[config.mk]
export PLATFORM = asap7
export DESIGN_NAME = alu4_seq
export DESIGN_NICKNAME = d
export VERILOG_FILES = /design/src/rtl/alu4_seq_pkg.sv /design/src/rtl/alu4_seq_regfile.sv /design/src/rtl/alu4_seq.sv
export SDC_FILE = /design/constraint.sdc
export NUM_CORES = 1
export LEC_CHECK = 0
export ABC_AREA = 0
export BUFFER_PORTS_ARGS = -buffer_cell BUFx2_ASAP7_75t_R
export CORE_MARGIN = 1
export CORE_UTILIZATION = 50
export CORNER = BC
export DETAILED_ROUTE_END_ITERATION = 8
export PLACE_DENSITY_LB_ADDON = 0.15
export SETUP_SLACK_MARGIN = 30.0
export SYNTH_ARGS = -nofsm -noshare
export SYNTH_HDL_FRONTEND = slang
export SYNTH_SLANG_ARGS = --single-unit
[constraint.sdc]
# times in ps, capacitances in fF
create_clock -name clk -period 150 [get_ports clk]
set_input_delay 7.5 -clock clk [delete_from_list [all_inputs] [get_ports clk]]
set_output_delay 7.5 -clock clk [all_outputs]
set_load 1 [all_outputs]
[src/rtl/alu4_seq_pkg.sv]
// Shared types and constants for the sequenced 4-bit ALU front end:
// FSM states, opcodes, instruction field layout and flag bit indices.
package alu4_seq_pkg;

  typedef enum logic [1:0] {
    StIdle,
    StExec,
    StWb
  } state_e;

  typedef enum logic [3:0] {
    OpAlu0,
    OpAlu1,
    OpAlu2,
    OpAlu3,
    OpAlu4,
    OpAlu5,
    OpAlu6,
    OpAlu7,
    OpAlu8,
    OpAlu9,
    OpAlu10,
    OpAlu11,
    OpAlu12,
    OpAlu13,
    OpAlu14,
    OpLdi
  } op_e;

  localparam logic [3:0] OP_LDI = 4'd15;

  localparam int unsigned OpMsb = 9;
  localparam int unsigned OpLsb = 6;
  localparam int unsigned RdMsb = 5;
  localparam int unsigned RdLsb = 4;
  localparam int unsigned RaMsb = 3;
  localparam int unsigned RaLsb = 2;
  localparam int unsigned RbMsb = 1;
  localparam int unsigned RbLsb = 0;

  localparam int unsigned FlagCf = 3;
  localparam int unsigned FlagZf = 2;
  localparam int unsigned FlagPf = 1;
  localparam int unsigned FlagSf = 0;

  typedef struct packed {
    op_e        op;
    logic [1:0] rd;
    logic [1:0] ra;
    logic [1:0] rb;
  } instr_t;

endpackage

[src/rtl/alu4_seq_regfile.sv]
// 4-bit register file: two combinational read ports, a debug read port and
// one synchronous write port, all cleared by asynchronous reset.
module alu4_seq_regfile #(
  parameter int unsigned NumRegs = 4
) (
  input  logic       clk_i,
  input  logic       rst_i,
  input  logic       we_i,
  input  logic [1:0] waddr_i,
  input  logic [3:0] wdata_i,
  input  logic [1:0] raddr_a_i,
  output logic [3:0] rdata_a_o,
  input  logic [1:0] raddr_b_i,
  output logic [3:0] rdata_b_o,
  input  logic [1:0] dbg_sel_i,
  output logic [3:0] dbg_data_o
);

  logic [3:0] regs_q [NumRegs];

  always_ff @(posedge clk_i or posedge rst_i) begin
    if (rst_i) begin
      for (int i = 0; i < NumRegs; i++) begin
        regs_q[i] <= 4'h0;
      end
    end else if (we_i) begin
      regs_q[waddr_i] <= wdata_i;
    end
  end

  assign rdata_a_o  = regs_q[raddr_a_i];
  assign rdata_b_o  = regs_q[raddr_b_i];
  assign dbg_data_o = regs_q[dbg_sel_i];

endmodule

[src/rtl/alu4_seq.sv]
// Two-phase instruction sequencer around an external 4-bit ALU: latch an
// instruction, drive the ALU for one cycle, then write back and strobe the result.
module alu4_seq
  import alu4_seq_pkg::*;
#(
  parameter int unsigned NREGS = 4
) (
  input  logic       clk,
  input  logic       rst,
  input  logic       instr_valid,
  output logic       instr_ready,
  input  logic [9:0] instr,
  output logic [3:0] alu_a,
  output logic [3:0] alu_b,
  output logic [3:0] alu_op,
  input  logic [3:0] alu_y,
  input  logic [3:0] alu_flags,
  output logic       res_valid,
  output logic [3:0] res_data,
  output logic [1:0] res_rd,
  output logic [3:0] res_flags,
  input  logic [1:0] dbg_sel,
  output logic [3:0] dbg_data
);

  state_e     state_q, state_d;
  instr_t     instr_q;
  logic [3:0] flags_q;
  logic [3:0] res_data_q;
  logic [1:0] res_rd_q;
  logic       handshake;
  logic       is_ldi;
  logic       wr_en;
  logic [3:0] wr_data;
  logic [3:0] rdata_a, rdata_b;

  assign handshake = instr_valid & instr_ready;
  assign is_ldi    = (instr_q.op == OpLdi);
  assign wr_en     = (state_q == StExec);
  // LDI takes its immediate from the ra/rb fields and bypasses the ALU result.
  assign wr_data   = is_ldi ? {instr_q.ra, instr_q.rb} : alu_y;

  alu4_seq_regfile #(
    .NumRegs(NREGS)
  ) u_regfile (
    .clk_i     (clk),
    .rst_i     (rst),
    .we_i      (wr_en),
    .waddr_i   (instr_q.rd),
    .wdata_i   (wr_data),
    .raddr_a_i (instr_q.ra),
    .rdata_a_o (rdata_a),
    .raddr_b_i (instr_q.rb),
    .rdata_b_o (rdata_b),
    .dbg_sel_i (dbg_sel),
    .dbg_data_o(dbg_data)
  );

  always_ff @(posedge clk or posedge rst) begin
    if (rst) begin
      state_q <= StIdle;
    end else begin
      state_q <= state_d;
    end
  end

  always_comb begin
    state_d = state_q;
    unique case (state_q)
      StIdle:  state_d = handshake ? StExec : StIdle;
      StExec:  state_d = StWb;
      StWb:    state_d = handshake ? StExec : StIdle;
      default: state_d = StIdle;
    endcase
  end

  always_comb begin
    instr_ready = (state_q != StExec);
    res_valid   = (state_q == StWb);
    alu_a       = 4'h0;
    alu_b       = 4'h0;
    alu_op      = 4'h0;
    if (state_q == StExec) begin
      alu_a  = rdata_a;
      alu_b  = rdata_b;
      alu_op = instr_q.op;
    end
  end

  always_ff @(posedge clk or posedge rst) begin
    if (rst) begin
      instr_q    <= '0;
      flags_q    <= 4'h0;
      res_data_q <= 4'h0;
      res_rd_q   <= 2'd0;
    end else begin
      if (handshake) begin
        instr_q.op <= op_e'(instr[OpMsb:OpLsb]);
        instr_q.rd <= instr[RdMsb:RdLsb];
        instr_q.ra <= instr[RaMsb:RaLsb];
        instr_q.rb <= instr[RbMsb:RbLsb];
      end
      if (wr_en) begin
        res_data_q <= wr_data;
        res_rd_q   <= instr_q.rd;
        if (!is_ldi) begin
          flags_q <= alu_flags;
        end
      end
    end
  end

  assign res_data  = res_data_q;
  assign res_rd    = res_rd_q;
  assign res_flags = flags_q;

endmodule

[asap7_excerpts/config.mk]
# Excerpt of asap7/config.mk
# The design's config.mk overrides what is set with ?=.
export DONT_USE_CELLS          = *x1p*_ASAP7* *xp*_ASAP7*
export DONT_USE_CELLS          += SDF* ICG*
export MIN_ROUTING_LAYER       ?= M2
export MIN_CLK_ROUTING_LAYER   ?= M4
export MAX_ROUTING_LAYER       ?= M7
[asap7_excerpts/tech.lef]
# Excerpt of asap7/lef/asap7_tech_1x_201209.lef
LAYER M1
  TYPE ROUTING ;
  DIRECTION VERTICAL ;
  PITCH 0.036 ;
  WIDTH 0.018 ;
END M1
LAYER M2
  TYPE ROUTING ;
  DIRECTION HORIZONTAL ;
  WIDTH 0.018 ;
  PITCH 0.045 0.036 ;
END M2
LAYER M3
  TYPE ROUTING ;
  DIRECTION VERTICAL ;
  PITCH 0.036 ;
  WIDTH 0.018 ;
END M3
LAYER M4
  TYPE ROUTING ;
  DIRECTION HORIZONTAL ;
  PITCH 0.048 ;
  WIDTH 0.024 ;
END M4
LAYER M5
  TYPE ROUTING ;
  DIRECTION VERTICAL ;
  PITCH 0.048 ;
  WIDTH 0.024 ;
END M5
LAYER M6
  TYPE ROUTING ;
  DIRECTION HORIZONTAL ;
  PITCH 0.064 ;
  WIDTH 0.032 ;
END M6
LAYER M7
  TYPE ROUTING ;
  DIRECTION VERTICAL ;
  PITCH 0.064 ;
  WIDTH 0.032 ;
  TYPE ROUTING ;
  DIRECTION VERTICAL ;
END M7
# Excerpt of asap7/lef/asap7sc7p5t_28_R_1x_220121a.lef
SITE asap7sc7p5t
  CLASS CORE ;
  SIZE 0.054 BY 0.270 ;
END asap7sc7p5t
[asap7_excerpts/setRC.tcl]
# Excerpt of asap7/setRC.tcl
# Resistance in kohm and capacitance in fF, per um of wire. Final timing uses extracted values instead.
set_layer_rc -layer M2 -resistance 4.62311E-02 -capacitance 1.84542E-01
set_layer_rc -layer M3 -resistance 3.63251E-02 -capacitance 1.53955E-01
set_layer_rc -layer M4 -resistance 2.03083E-02 -capacitance 1.89434E-01
set_layer_rc -layer M5 -resistance 1.93005E-02 -capacitance 1.71593E-01
set_layer_rc -layer M6 -resistance 1.18619E-02 -capacitance 1.76146E-01
set_layer_rc -layer M7 -resistance 1.25311E-02 -capacitance 1.47030E-01
set_wire_rc -signal -resistance 3.23151E-02 -capacitance 1.73323E-01
set_wire_rc -clock -resistance 5.13971E-02 -capacitance 1.44549E-01
[asap7_excerpts/cells.lib]
/* Excerpt of the cell library that the flow read, with its values unchanged. It holds, for a
   selection of cell families, the type with the most instances after synthesis (run 1). It also
   covers part of the worst setup path after layout (run 1). Some of that path's arcs have their
   delay table, with only the index points near the path's slews and loads. Where several tables fit
   an arc's edges, the slowest sets its delay; tables that set no delay on this path are left out.
   The other tables are samples, cut to their first index points. Units and nominal conditions, the
   same in each file, are given once. Other cells, attributes and tables are omitted. */
/* asap7/lib/NLDM/asap7sc7p5t_INVBUF_RVT_FF_nldm_220122.lib.gz */
library (asap7sc7p5t_INVBUF_RVT_FF_nldm_211120) {
  delay_model : table_lookup;
  capacitive_load_unit (1,ff);
  leakage_power_unit : "1pW";
  time_unit : "1ps";
  voltage_unit : "1V";
  input_threshold_pct_fall : 50;
  input_threshold_pct_rise : 50;
  nom_temperature : 0;
  nom_voltage : 0.77;
  output_threshold_pct_fall : 50;
  output_threshold_pct_rise : 50;
  slew_lower_threshold_pct_fall : 10;
  slew_lower_threshold_pct_rise : 10;
  slew_upper_threshold_pct_fall : 90;
  slew_upper_threshold_pct_rise : 90;
  operating_conditions (PVT_0P77V_0C) {
    process : 1;
    temperature : 0;
    voltage : 0.77;
  }
  lu_table_template (delay_template_7x7_x1) {
    variable_1 : input_net_transition;
    variable_2 : total_output_net_capacitance;
  }
  cell (BUFx2_ASAP7_75t_R) {
    area : 0.0729;
    pin (Y) {
      direction : output;
      function : "A";
      timing () {
        related_pin : "A";
        timing_sense : positive_unate;
        timing_type : combinational;
        cell_fall (delay_template_7x7_x1) {
          index_1 ("5, 10");
          index_2 ("1.44, 2.88, 5.76");
          values ( \
            "13.3951, 15.6055, 19.421", \
            "15.033, 17.2451, 21.0313" \
          );
        }
      }
    }
    pin (A) {
      direction : input;
      capacitance : 0.577042;
      rise_capacitance : 0.577042;
      fall_capacitance : 0.576706;
    }
  }
  cell (BUFx6f_ASAP7_75t_R) {
    area : 0.1458;
    pin (Y) {
      direction : output;
      function : "A";
      timing () {
        related_pin : "A";
        timing_sense : positive_unate;
        timing_type : combinational;
        cell_rise (delay_template_7x7_x1) {
          index_1 ("10, 20");
          index_2 ("5.76, 11.52, 23.04");
          values ( \
            "14.4453, 17.3573, 22.7503", \
            "17.0001, 19.9247, 25.3504" \
          );
        }
      }
    }
    pin (A) {
      direction : input;
      capacitance : 1.33316;
      rise_capacitance : 1.33316;
      fall_capacitance : 1.32962;
    }
  }
  cell (INVx1_ASAP7_75t_R) {
    area : 0.04374;
    leakage_power () {
      value : 32.6162;
    }
    pin (Y) {
      direction : output;
      function : "!A";
    }
    pin (A) {
      direction : input;
      capacitance : 0.683716;
      rise_capacitance : 0.683678;
      fall_capacitance : 0.683716;
    }
  }
}
/* asap7/lib/NLDM/asap7sc7p5t_OA_RVT_FF_nldm_211120.lib.gz */
library (asap7sc7p5t_OA_RVT_FF_nldm_211120) {
  lu_table_template (delay_template_7x7_x1) {
    variable_1 : input_net_transition;
    variable_2 : total_output_net_capacitance;
  }
  power_lut_template (power_template_7x7_x1) {
    variable_1 : input_transition_time;
    variable_2 : total_output_net_capacitance;
  }
  cell (OA211x2_ASAP7_75t_R) {
    area : 0.11664;
    pin (Y) {
      direction : output;
      function : "(A1 * B * C) + (A2 * B * C)";
      timing () {
        related_pin : "C";
        timing_sense : positive_unate;
        timing_type : combinational;
        when : "(A1 * A2 * B)";
        cell_fall (delay_template_7x7_x1) {
          index_1 ("5, 10, 20");
          index_2 ("1.44, 2.88, 5.76");
          values ( \
            "27.1437, 30.0481, 34.6625", \
            "28.6706, 31.5883, 36.2155", \
            "31.9513, 34.8739, 39.486" \
          );
        }
      }
    }
    pin (A1) {
      direction : input;
      capacitance : 0.541166;
      rise_capacitance : 0.536639;
      fall_capacitance : 0.541166;
    }
    pin (A2) {
      direction : input;
      capacitance : 0.570419;
      rise_capacitance : 0.570067;
      fall_capacitance : 0.570419;
    }
    pin (B) {
      direction : input;
      capacitance : 0.437017;
      rise_capacitance : 0.437017;
      fall_capacitance : 0.430291;
    }
    pin (C) {
      direction : input;
      capacitance : 0.447261;
      rise_capacitance : 0.447261;
      fall_capacitance : 0.439142;
    }
  }
  cell (OA21x2_ASAP7_75t_R) {
    area : 0.10206;
    leakage_power () {
      value : 118.393;
    }
    pin (Y) {
      direction : output;
      function : "(A1 * B) + (A2 * B)";
      timing () {
        related_pin : "A1";
        timing_sense : positive_unate;
        timing_type : combinational;
        cell_fall (delay_template_7x7_x1) {
          index_1 ("5, 10");
          index_2 ("1.44, 2.88");
          values ( \
            "16.9888, 19.4744", \
            "18.0556, 20.5361" \
          );
        }
      }
      internal_power () {
        related_pin : "B";
        when : "(!A1 * A2)";
        rise_power (power_template_7x7_x1) {
          index_1 ("5, 10");
          index_2 ("1.44, 2.88");
          values ( \
            "0.2211, 0.231332", \
            "0.215092, 0.224645" \
          );
        }
      }
    }
    pin (A1) {
      direction : input;
      capacitance : 0.618357;
      rise_capacitance : 0.61012;
      fall_capacitance : 0.618357;
    }
    pin (A2) {
      direction : input;
      capacitance : 0.64849;
      rise_capacitance : 0.64849;
      fall_capacitance : 0.648421;
    }
    pin (B) {
      direction : input;
      capacitance : 0.636321;
      rise_capacitance : 0.636321;
      fall_capacitance : 0.629252;
    }
  }
}
/* asap7/lib/NLDM/asap7sc7p5t_SIMPLE_RVT_FF_nldm_211120.lib.gz */
library (asap7sc7p5t_SIMPLE_RVT_FF_nldm_250407) {
  lu_table_template (delay_template_7x7) {
    variable_1 : input_net_transition;
    variable_2 : total_output_net_capacitance;
  }
  cell (NAND2x1_ASAP7_75t_R) {
    area : 0.08748;
    cell_leakage_power : 73.0228;
    leakage_power () {
      value : 73.0228;
    }
    pin (Y) {
      direction : output;
      function : "(!A) + (!B)";
      timing () {
        related_pin : "B";
        timing_sense : negative_unate;
        timing_type : combinational;
        cell_fall (delay_template_7x7) {
          index_1 ("20, 40, 80");
          index_2 ("0.72, 1.44, 2.88");
          values ( \
            "7.52647, 9.95867, 13.8238", \
            "9.01385, 12.2779, 17.3905", \
            "10.4924, 14.7092, 21.5665" \
          );
        }
      }
    }
    pin (A) {
      direction : input;
      capacitance : 1.07898;
      rise_capacitance : 1.07898;
      fall_capacitance : 1.04531;
    }
    pin (B) {
      direction : input;
      capacitance : 1.08055;
      rise_capacitance : 1.07894;
      fall_capacitance : 1.08055;
    }
  }
}
/* asap7/lib/NLDM/asap7sc7p5t_SEQ_RVT_FF_nldm_220123.lib */
library (asap7sc7p5t_SEQ_RVT_FF_nldm_220123) {
  lu_table_template (delay_template_7x7) {
    variable_1 : input_net_transition;
    variable_2 : total_output_net_capacitance;
  }
  power_lut_template (passive_power_template_7x1) {
    variable_1 : input_transition_time;
  }
  cell (DFFASRHQNx1_ASAP7_75t_R) {
    area : 0.37908;
    leakage_power () {
      value : 190.671;
    }
    pin (QN) {
      direction : output;
      function : "IQN";
      timing () {
        related_pin : "CLK";
        timing_sense : non_unate;
        timing_type : rising_edge;
        cell_rise (delay_template_7x7) {
          index_1 ("20, 40, 80");
          index_2 ("0.72, 1.44, 2.88");
          values ( \
            "41.1668, 44.7092, 50.5411", \
            "45.1073, 48.6359, 54.4694", \
            "50.24, 53.786, 59.6159" \
          );
        }
      }
    }
    pin (CLK) {
      direction : input;
      capacitance : 0.503152;
      rise_capacitance : 0.503152;
      fall_capacitance : 0.502958;
      internal_power () {
        when : "(!D * !RESETN * !SETN * !QN)";
        rise_power (passive_power_template_7x1) {
          index_1 ("5, 10, 20");
          values ( \
            "0.3345, 0.32966, 0.324972" \
          );
        }
      }
    }
    pin (D) {
      direction : input;
      capacitance : 0.623429;
      rise_capacitance : 0.623429;
      fall_capacitance : 0.620511;
    }
    pin (RESETN) {
      direction : input;
      capacitance : 0.802909;
      rise_capacitance : 0.802909;
      fall_capacitance : 0.800303;
    }
    pin (SETN) {
      direction : input;
      capacitance : 1.16446;
      rise_capacitance : 1.16211;
      fall_capacitance : 1.16446;
    }
    ff (IQN,IQNN) {
      clear : "!SETN";
      clocked_on : "CLK";
      next_state : "!D";
      preset : "!RESETN";
    }
  }
}
; Yosys cells after proc, flatten, opt, wreduce, memory -nomap -nowiden
; Cells that the tools add are included.
[classes]
n_eq_ne = 4
reduce_logical = 4
n_bitwise = 6
order_cmp = 5
n_mux = 18
[op_table]
columns = cell, n
row1 = 4-bit two-way mux, 11
row2 = 4-bit binary-select mux with 2-bit select, 3
row3 = 16-bit bitwise mux, 1
row4 = 3-bit >= comparator (second input constant), 4
row5 = 2-bit inverter with 3-bit output, 4
row6 = 4-bit demux with 2-bit select, 1
row7 = 4-bit == test (second input constant), 1
row8 = 2-bit case mux with 2 select lines, 1
row9 = 3-bit by 1-bit less-than comparator with 1-bit output (second input constant), 1
row10 = 2-bit by 1-bit == test with 1-bit output (second input constant), 1
row11 = 2-bit == test (second input constant), 1
row12 = 2-bit zero test, 1
row13 = 2-bit by 1-bit inequality test with 1-bit output (second input constant), 1
row14 = 2-bit AND reduction, 1
row15 = 2-bit OR reduction, 1
row16 = 1-bit AND, 1
row17 = 1-bit logical AND, 1
row18 = 1-bit two-way mux, 1
row19 = 1-bit inverter, 1
[totals]
register_bits = 38
word_cells = 49
output_inout_bits = 28
in_bits = 23

; Depth between registers and ports, before layout
; Gate-level depths: netlist (run 1).
[depth]
depth_word = 6
mapped_depth = 6
depth_no_buf = 4

; Cells and area by module
; A second synthesis (run 1) with hierarchy kept.
[hier_totals]
cells_unflattened = 277
area_unflattened_um2 = 37.121
[modules_own_cells]
columns = mod, area_each_um2, cells_each, seq_area_each_um2, n_inst
row1 = alu4_seq, 18.735, 135, 8.340, 1
row2 = alu4_seq_regfile, 18.385, 142, 6.065, 1

; Worst setup path before layout (run 1)
; Ideal clock, no wire load.
[synth_path]
path_type = flip-flop to flip-flop
from = reg state_q[1]
to = reg u_regfile.regs_q[10] in the netlist's numbering
required_time_ps = 135.4
n_path_buf = 1
stages_incl_launch_ff = 6
setup_time_ps = 14.6
t_arrival_ps = 144.9
slack_ps = -9.5
path_cell_list = DFFASRHQNx1 > INVx5 > OR4x1 > BUFx6f > NAND2x1 > OA21x2
[synth_via]
elab_chain_cells = 1
[synth_rtl]
columns = item, line_no
row1 = "start, declared", alu4_seq.sv:26  ; state_e state_q, state_d;
row2 = "start signal, assigned", alu4_seq.sv:61  ; state_q <= StIdle;
row3 = "start signal, assigned", alu4_seq.sv:63  ; state_q <= state_d;
row4 = 2-bit by 1-bit == test with 1-bit output, alu4_seq.sv:39  ; assign wr_en = (state_q == StExec);
row5 = "end signal, assigned by index", alu4_seq_regfile.sv:27  ; regs_q[waddr_i] <= wdata_i;
row6 = "end, declared", alu4_seq_regfile.sv:19  ; logic [3:0] regs_q [NumRegs];
; No other way between the ends.
; A chain may end at the register's enable or synchronous reset.

; Worst setup path in the final report (run 1)
[layout_path]
from = reg instr_q[3] in the netlist's numbering
to = out alu_a[3]
[layout_via]
elab_chain_cells = 5
[layout_rtl]
columns = item, line_no
row1 = "start, declared", alu4_seq.sv:27  ; instr_t instr_q;
row2 = 2-bit inverter with 3-bit output (implied by the code), alu4_seq_regfile.sv:31  ; assign rdata_a_o = regs_q[raddr_a_i];
row3 = 4-bit binary-select mux with 2-bit select, alu4_seq_regfile.sv:31
row4 = 4-bit two-way mux (implied by the code) (2 in series), alu4_seq_regfile.sv:31
row5 = 4-bit two-way mux, alu4_seq.sv:83  ; if (state_q == StExec) begin
row6 = "end, declared", alu4_seq.sv:13  ; output logic [3:0] alu_a,
; No other way between the ends. The select of a mux whose other input is x is not followed.

; Use of the excerpt's cells after synthesis (run 1)
[synth_cells_by_type]
columns = lib_cell, n, area_um2
row1 = NAND2x1, 46, 4.024
row2 = OA21x2, 44, 4.491
row3 = DFFASRHQNx1, 38, 14.405
row4 = INVx1, 30, 1.312
row5 = OA211x2, 20, 2.333
row6 = BUFx6f, 7, 1.021
row7 = BUFx2, 1, 0.073
row8 = types not in the excerpt (15), 55, 5.103
row9 = total, 241, 32.761

; Slew, load and delay along the final worst setup path (run 1)
; With extracted wires. A load is pins plus wire; the timer also models wire resistance, so a delay can differ from the table's value at that load.
[layout_launch]
path_type = flip-flop to output port
launch_clock_arrival_ps = 38.0
[layout_arcs]
columns = lib_cell, pins, edge_in_out, wire_delay_in_ps, input_slew_ps, load_cap_fF, cell_delay_ps, t_out_ps
row1 = DFFASRHQNx1, CLK->QN, rise->rise, 0.0, 23.7, 1.41, 45.3, 83.3
row2 = BUFx6f, A->Y, rise->rise, 0.1, 18.1, 17.35, 19.7, 103.2
row3 = NAND2x1, B->Y, rise->fall, 5.0, 27.6, 0.50, 7.3, 115.4
row4 = OA211x2, C->Y, fall->fall, 0.0, 9.3, 0.65, 26.9, 142.3
row5 = OA21x2, A1->Y, fall->fall, 0.0, 9.1, 0.59, 16.4, 158.8
row6 = BUFx2, A->Y, fall->fall, 0.0, 5.9, 1.18, 13.3, 172.1
[layout_capture]
t_arrival_ps = 172.2
required_time_ps = 142.5
slack_ps = -29.7

==> summary.md, run 1 <==
| Metric | Value |
|---|---|
| Status | finished, violations left |
| Failing checks | negative setup slack |
| Die Height | 10.1 um |
| Overflow after GRT | 0 |
| M4 Wirelength | 87 um |
| CP required | 143 ps |
| Slew margin rel. | 80.1% |
| Placeable Area | 63.0 sq um |
| IO Pins | 51 |
| Number of port buffers | 50 |
| Initial DRC count | 49 |
| Peak supply drop | 6970 uV |
| Largest net degree at the start of global routing | 27 |
| Placer Congestion | 0.543 |
| Setup crit end kind | primary output |
| DR vias/cell | 6.04 |
| Synthesized instance count | 241 |
| Tmin final | 180 ps |
| Clock share of power | 14.7% |
| Final setup viols | 52 |
| Setup Skew | 3.46 ps |
| HPWL Detailed | 507 um |
| Netlist cell types | 22 |
| NumNets Final | 429 |
| M2 Routed Length | 259 um |
| Total length of routed wires | 751 um |
| H-tree levels | 2 |
| Final hold violations | 0 |
| CTS Root Cell | BUFx2 |
| Non-Filler Instances | 465 |
| Clock transition at the registers of the reported paths | 26 ps |
| Setup ws final | -29.7 ps |
| Switching Share | 33.3% |
| First-pass GRT wire length | 1.21 mm |
| Router iterations before antenna repair | 4 |
| Die ar. | 102 sq um |
| Area growth from synthesis to layout | 46.6% |
| Net Switching | 0.000576 W |
| DRC | 0 |
| CTS Buffer Depth | 2 |
| Actual slew at the worst max-slew pin | 63.6 ps |
| Yosys warns | 1 |
| CP Max Fanout | 18 |
| Max Fclk | 5570 MHz |
| Ant. Diodes | 0 |
| TritonCTS sink count | 38 |
| Max cap viols | 0 |
| Routed Antenna Nets | 0 |
| Initial Util | 52.0% |
| Period utilization | 120% |
| Register area share after synthesis | 44.0% |
| Vias in the first global route | 2617 |
| Crit Path Class | register to primary output |
| RSZ-0062 raised after global routing | true |
| Via count | 2807 |
| CTS tree | done |
| Startpoint types | register |
| Data arrival, critical path | 172 ps |
| M3 WL post-DR | 377 um |
| Cts bufs inserted | 5 |
| Slew Viols, Final | 0 |
| Logic pwr share | 48.9% |
| DR top layer | M5 |
| HP Class | input pin to register |
| Synthesized cell area | 32.8 sq um |
| Final core utilization | 76.2% |
| Total GRT Usage | 9.44% |
| Pwr Total | 0.00173 W |
| Design Area, Final | 48.0 sq um |
| Filler cell count in the final layout | 315 |
| Post-placement cell area | 40.5 sq um |
| Most common cell after layout, fill and taps aside | BUFx2 |
| Lkg Pwr | 27.2 nW |
| Share of layout cells above drive strength 1 | 59.0% |
| Worst-Skew Late Latency | 39 ps |
| Placed Cells | 396 |
| Commonest non-fill, non-tap cells in the layout | 69 x BUFx2, 59 x BUFx3, 44 x OA21x2 |
| Die X | 10.1 um |
| Average wire per cell in the routed design | 1.62 um |
| PwrDens | 36100 nW/um^2 |
| Syn avg cell area | 0.136 sq um |
| Yosys reg bits | 38 |
| Int Power | 0.00116 W |
| Placement Setup Slack | -3.65 ps |
| # rows | 29 |
| Reg power frac | 36.4% |
[cells by family after synthesis]
family / Yosys count / share of synthesized area (%)
AOI/OAI and AO/OA: 81 / 25.6
buffers and inverters: 48 / 10.2
DFF: 38 / 44.0
other: 1 / 0.134
and+or+nand+nor: 73 / 20.0
[area by class of cell]
class                   count  area [sq um]  area share (%)
multi-input cells         154          15.9            33.1
flip-flops and latches     38          14.4            30.0
repair buffers            137          11.9            24.8
well taps                  58          1.69            3.52
tie cells                  38          1.66            3.46
inverters                  32          1.62            3.37
clock buffers               8         0.846            1.76
[layer usage]
metal | vias to the layer above | GRT usage, %
M5 | 0 | 2.92
M1 | 1083 | -
M7 | - | 0
M2 | 1507 | 20.0
M6 | 0 | 0
M4 | 33 | 3.49
M3 | 184 | 19.7
[flip-flops by register name (all words and copies together) (netlist names)]
| signal | cells |
|---|---|
| res_flags | 4 |
| res_data | 4 |
| instr_q | 10 |
| res_rd | 2 |
| state_q | 2 |
| u_regfile.regs_q | 16 |
[worst paths after layout]
check | cells past startpoint | startpoint | slack [ps] | to
max in group asynchronous | 5 | rst | 116 | instr_q[0]$_DFFE_PP0P_
hold reg to reg | 2 | u_regfile.regs_q[2]$_DFFE_PP0P_ | 49 | u_regfile.regs_q[2]$_DFFE_PP0P_
min in group asynchronous | 5 | rst | 4 | res_data[0]$_DFFE_PP0P_
hold / removal | 3 | alu_y[1] | 1 | u_regfile.regs_q[13]$_DFFE_PP0P_
setup reg to reg | 8 | state_q[0]$_DFF_PP0_ | -12 | res_flags[2]$_DFFE_PP0P_
setup / recovery | 5 | instr_q[3]$_DFFE_PP0P_ | -30 | alu_a[3]
[critical path, cell delays in order, from the launching register on]
cell	delay [ps]
DFFASRHQNx1	45
BUFx6f	20
NAND2x1	7
OA211x2	27
OA21x2	16
BUFx2	13
[through the flow]
| step | setup TNS [ps] | hold slack (ps) |
|---|---|---|
| CTS | -456 | 1.02 |
| global placement | -17.4 | 23.6 |
| floorplan | -107 | 8.98 |
| global route | -815 | 0.399 |
| finish | -617 | 1.45 |
| detailed placement | -20.8 | 23.6 |
[power groups by stage]
stage,logic (W),registers (W),clock network (W)
after floorplan,0.000511,0.000641,0
after global placement,0.000634,0.000654,0
after detailed placement,0.000639,0.000654,0
after CTS,0.000803,0.000629,0.000256
after global routing,0.000881,0.000638,0.000265
final,0.000847,0.000631,0.000254
[cell usage after synthesis]
library cell | number | area, sq um
OR3x4 | 1 | 0.131
INVx1 | 30 | 1.31
AO21x2 | 4 | 0.408
BUFx3 | 6 | 0.525
DFFASRHQNx1 | 38 | 14.4
INVx4 | 1 | 0.0875
TIEHIx1 | 1 | 0.0437
NAND2x1 | 46 | 4.02
NAND2x2 | 1 | 0.146
BUFx4f | 2 | 0.233
INVx5 | 1 | 0.102
NOR2x1 | 12 | 1.05
BUFx2 | 1 | 0.0729
AO21x1 | 12 | 1.05
AND2x2 | 2 | 0.175
OA21x2 | 44 | 4.49
BUFx6f | 7 | 1.02
OA211x2 | 20 | 2.33
OAI21x1 | 1 | 0.117
AND3x1 | 1 | 0.0875
OR4x1 | 5 | 0.510
OR3x1 | 5 | 0.437
[timing repair]
item,4_1_cts,5_1_grt
cloned,1,1
hold buffers,28,0
setup endpoints to repair,55,56
gates resized for setup,38,14
pin swaps,11,13
setup buffers,26,5
endpoints found under the hold margin,53,0
Power figures use the tool's default switching activity.
==> run 2, diff against run 1 <==
- CORE_ASPECT_RATIO: unset -> 0.75
- GPL_TIMING_DRIVEN: unset -> 0
- TNS_END_PERCENT: unset -> 20
==> summary.md, run 2 (synthesis results as in run 1) <==
| Metric | Value |
|---|---|
| Status | finished, violations left |
| Failing checks | negative setup slack |
| NumNets Final | 401 |
| Total length of routed wires | 731 um |
| FF+latch area | 14.4 sq um |
| Multi-input gate area | 15.1 sq um |
| Average wire per cell in the routed design | 1.71 um |
| Reg2reg end | u_regfile.regs_q[4]$_DFFE_PP0P_ |
| Slowest CP cell | DFFASRHQNx1 |
| DRC | 0 |
| Critical path cell sequence | BUFx6f > BUFx6f > NAND2x1 > OA211x2 > OA21x2 > BUFx2 |
| Largest Register | u_regfile.regs_q |
| Max FFs per register | 16 |
| Commonest non-fill, non-tap cells in the layout | 67 x BUFx2, 46 x NAND2x1, 44 x OA21x2, 38 x DFFASRHQNx1, 38 x TIEHIx1 |
| DR vias/cell | 6.36 |
| Die ar. | 102 sq um |
| R2R Path Start | state_q[1]$_DFF_PP0_ |
| Die X | 11.3 um |
| TritonCTS sink count | 38 |
| PwrDens | 35700 nW/um^2 |
| H-tree levels | 2 |
| RSZ-0062 raised after global routing | true |
| Vias in the first global route | 2568 |
| Non-Filler Instances | 428 |
| HP Class | input pin to register |
| Number of cells on the worst reg-to-reg path | 6 |
| Initial DRC count | 83 |
| Overflow after GRT | 0 |
| Hold slack | 2.97 ps |
| Most common cell after layout, fill and taps aside | BUFx2 |
| Lkg Pwr | 24.8 nW |
| Final setup viols | 52 |
| Period utilization | 123% |
| HPWL Detailed | 511 um |
| Placeable Area | 62.7 sq um |
| Tmin final | 185 ps |
| Max Fclk | 5410 MHz |
| Placed Cells | 377 |
| Number of port buffers | 49 |
| CP required | 143 ps |
| Total GRT Usage | 9.07% |
| Worst-Skew Late Latency | 39 ps |
| First-pass GRT wire length | 1.15 mm |
| CTS Root Cell | BUFx2 |
| Placer Congestion | 0.538 |
| Slew margin rel. | 28.9% |
| Clock transition at the registers of the reported paths | 25 ps |
| IO Pins | 51 |
| CTS Buffer Depth | 2 |
| Max cap viols | 0 |
| Ant. Diodes | 0 |
| Cts bufs inserted | 5 |
| Die Height | 9.01 um |
| Peak supply drop | 8850 uV |
| # rows | 25 |
| Register-to-register setup slack | -21 ps |
| Routed Antenna Nets | 0 |
| Initial Util | 52.3% |
| Crit Path Class | register to primary output |
| Setup ws final | -35.0 ps |
| Largest net degree at the start of global routing | 39 |
| Worst setup path start | instr_q[1]$_DFFE_PP0P_ |
| Startpoint types | register |
| Share of layout cells above drive strength 1 | 52.1% |
| Setup Skew | 3.55 ps |
| CP most frequent cell | BUFx6f |
| Biggest regs | u_regfile.regs_q x16, instr_q x10 |
| CP Max Fanout | 10 |
| Filler cell count in the final layout | 315 |
| Max incr delay on CP | 46 ps |
| Actual slew at the worst max-slew pin | 228 ps |
| Setup crit end kind | primary output |
| Slew Viols, Final | 0 |
| CTS tree | done |
| Area growth from synthesis to layout | 37.1% |
| Router iterations before antenna repair | 4 |
| Final hold violations | 0 |
| Via count | 2724 |
| CP endpoint | alu_b[2] |
| Data arrival, critical path | 178 ps |
[run 2: cell types whose count changed in the layout (fill, tap and decap cells not counted), moves of 2 or more]
cell	before	now
INVx4	3	1
OR4x2	3	0
NAND2x2	9	1
NAND2x1	38	46
OR4x1	2	5
NOR2x1	6	9
BUFx2	69	67
BUFx6f	14	17
NOR2x2	6	3
BUFx3	59	28
[run 2: area by class of cell]
class                      count  share of cell area, %
multi-input combinational    154                   33.7
sequential                    38                   32.1
timing repair buffer          93                   16.8
buffer                        16                   5.06
tie                           38                   3.70
inverter                      32                   3.57
tap                           50                   3.25
clock buffer                   7                   1.85
[run 2: metrics by stage]
step / area, sq um / setup WS [ps] / utilization [%] / TNS (ps) / total power (W)
CTS: 44.5 / -34.3 / 70.9 / -830 / 0.00159
global placement: 39.4 / -14.7 / 62.9 / -399 / 0.00127
detailed placement: 39.4 / -16.1 / 62.9 / -448 / 0.00127
finish: 44.9 / -35.0 / 71.7 / -944 / 0.00161
global route: 44.9 / -40.3 / 71.7 / -1128 / 0.00165
floorplan: 34.4 / -7.30 / - / -120 / 0.00115
[run 2: how the worst min path moves through the flow]
stage / start / to / slack [ps] / cells after the start
final: instr_valid / state_q[0]$_DFF_PP0_ / 3 / 4
after global routing: instr_valid / state_q[0]$_DFF_PP0_ / 1 / 4
after CTS: instr_valid / state_q[0]$_DFF_PP0_ / 3 / 4
after detailed placement: instr_valid / state_q[0]$_DFF_PP0_ / 23 / 2
after global placement: instr_valid / state_q[0]$_DFF_PP0_ / 23 / 2
after floorplan: instr_valid / state_q[0]$_DFF_PP0_ / 9 / 1
[run 2: worst max-delay path, delay by kind of cell, from the launching register on]
kind	cells	cell delay [ps]
buffers and inverters	3	43
AOI/OAI and AO/OA	2	42
DFF	1	46
and+or+nand+nor	1	6
[run 2: routing by layer]
layer / GRT usage, % / share of wire (%) / wire (um)
M7: 0 / 0 / 0
M6: 0 / 0 / 0
M5: 2.44 / 3.8 / 28
M4: 3.02 / 10 / 74
M3: 19.2 / 50 / 366
M2: 19.5 / 36 / 261
[run 2: timing repair]
item                                    in CTS  in global routing
gates resized for setup                     36                  5
hold buffers                                26                  0
pin swaps                                   10                  4
cloned                                       1                  0
endpoints found under the setup margin      55                 56
setup buffers                               15                  2
endpoints found under the hold margin       15                  0
[run 2: power by group]
group | internal (W) | leakage [nW] | switching [W]
Combinational | 0.000417 | 19.5 | 0.000283
Clock | 0.000135 | 0.674 | 0.000122
Sequential | 0.000517 | 4.63 | 0.000132
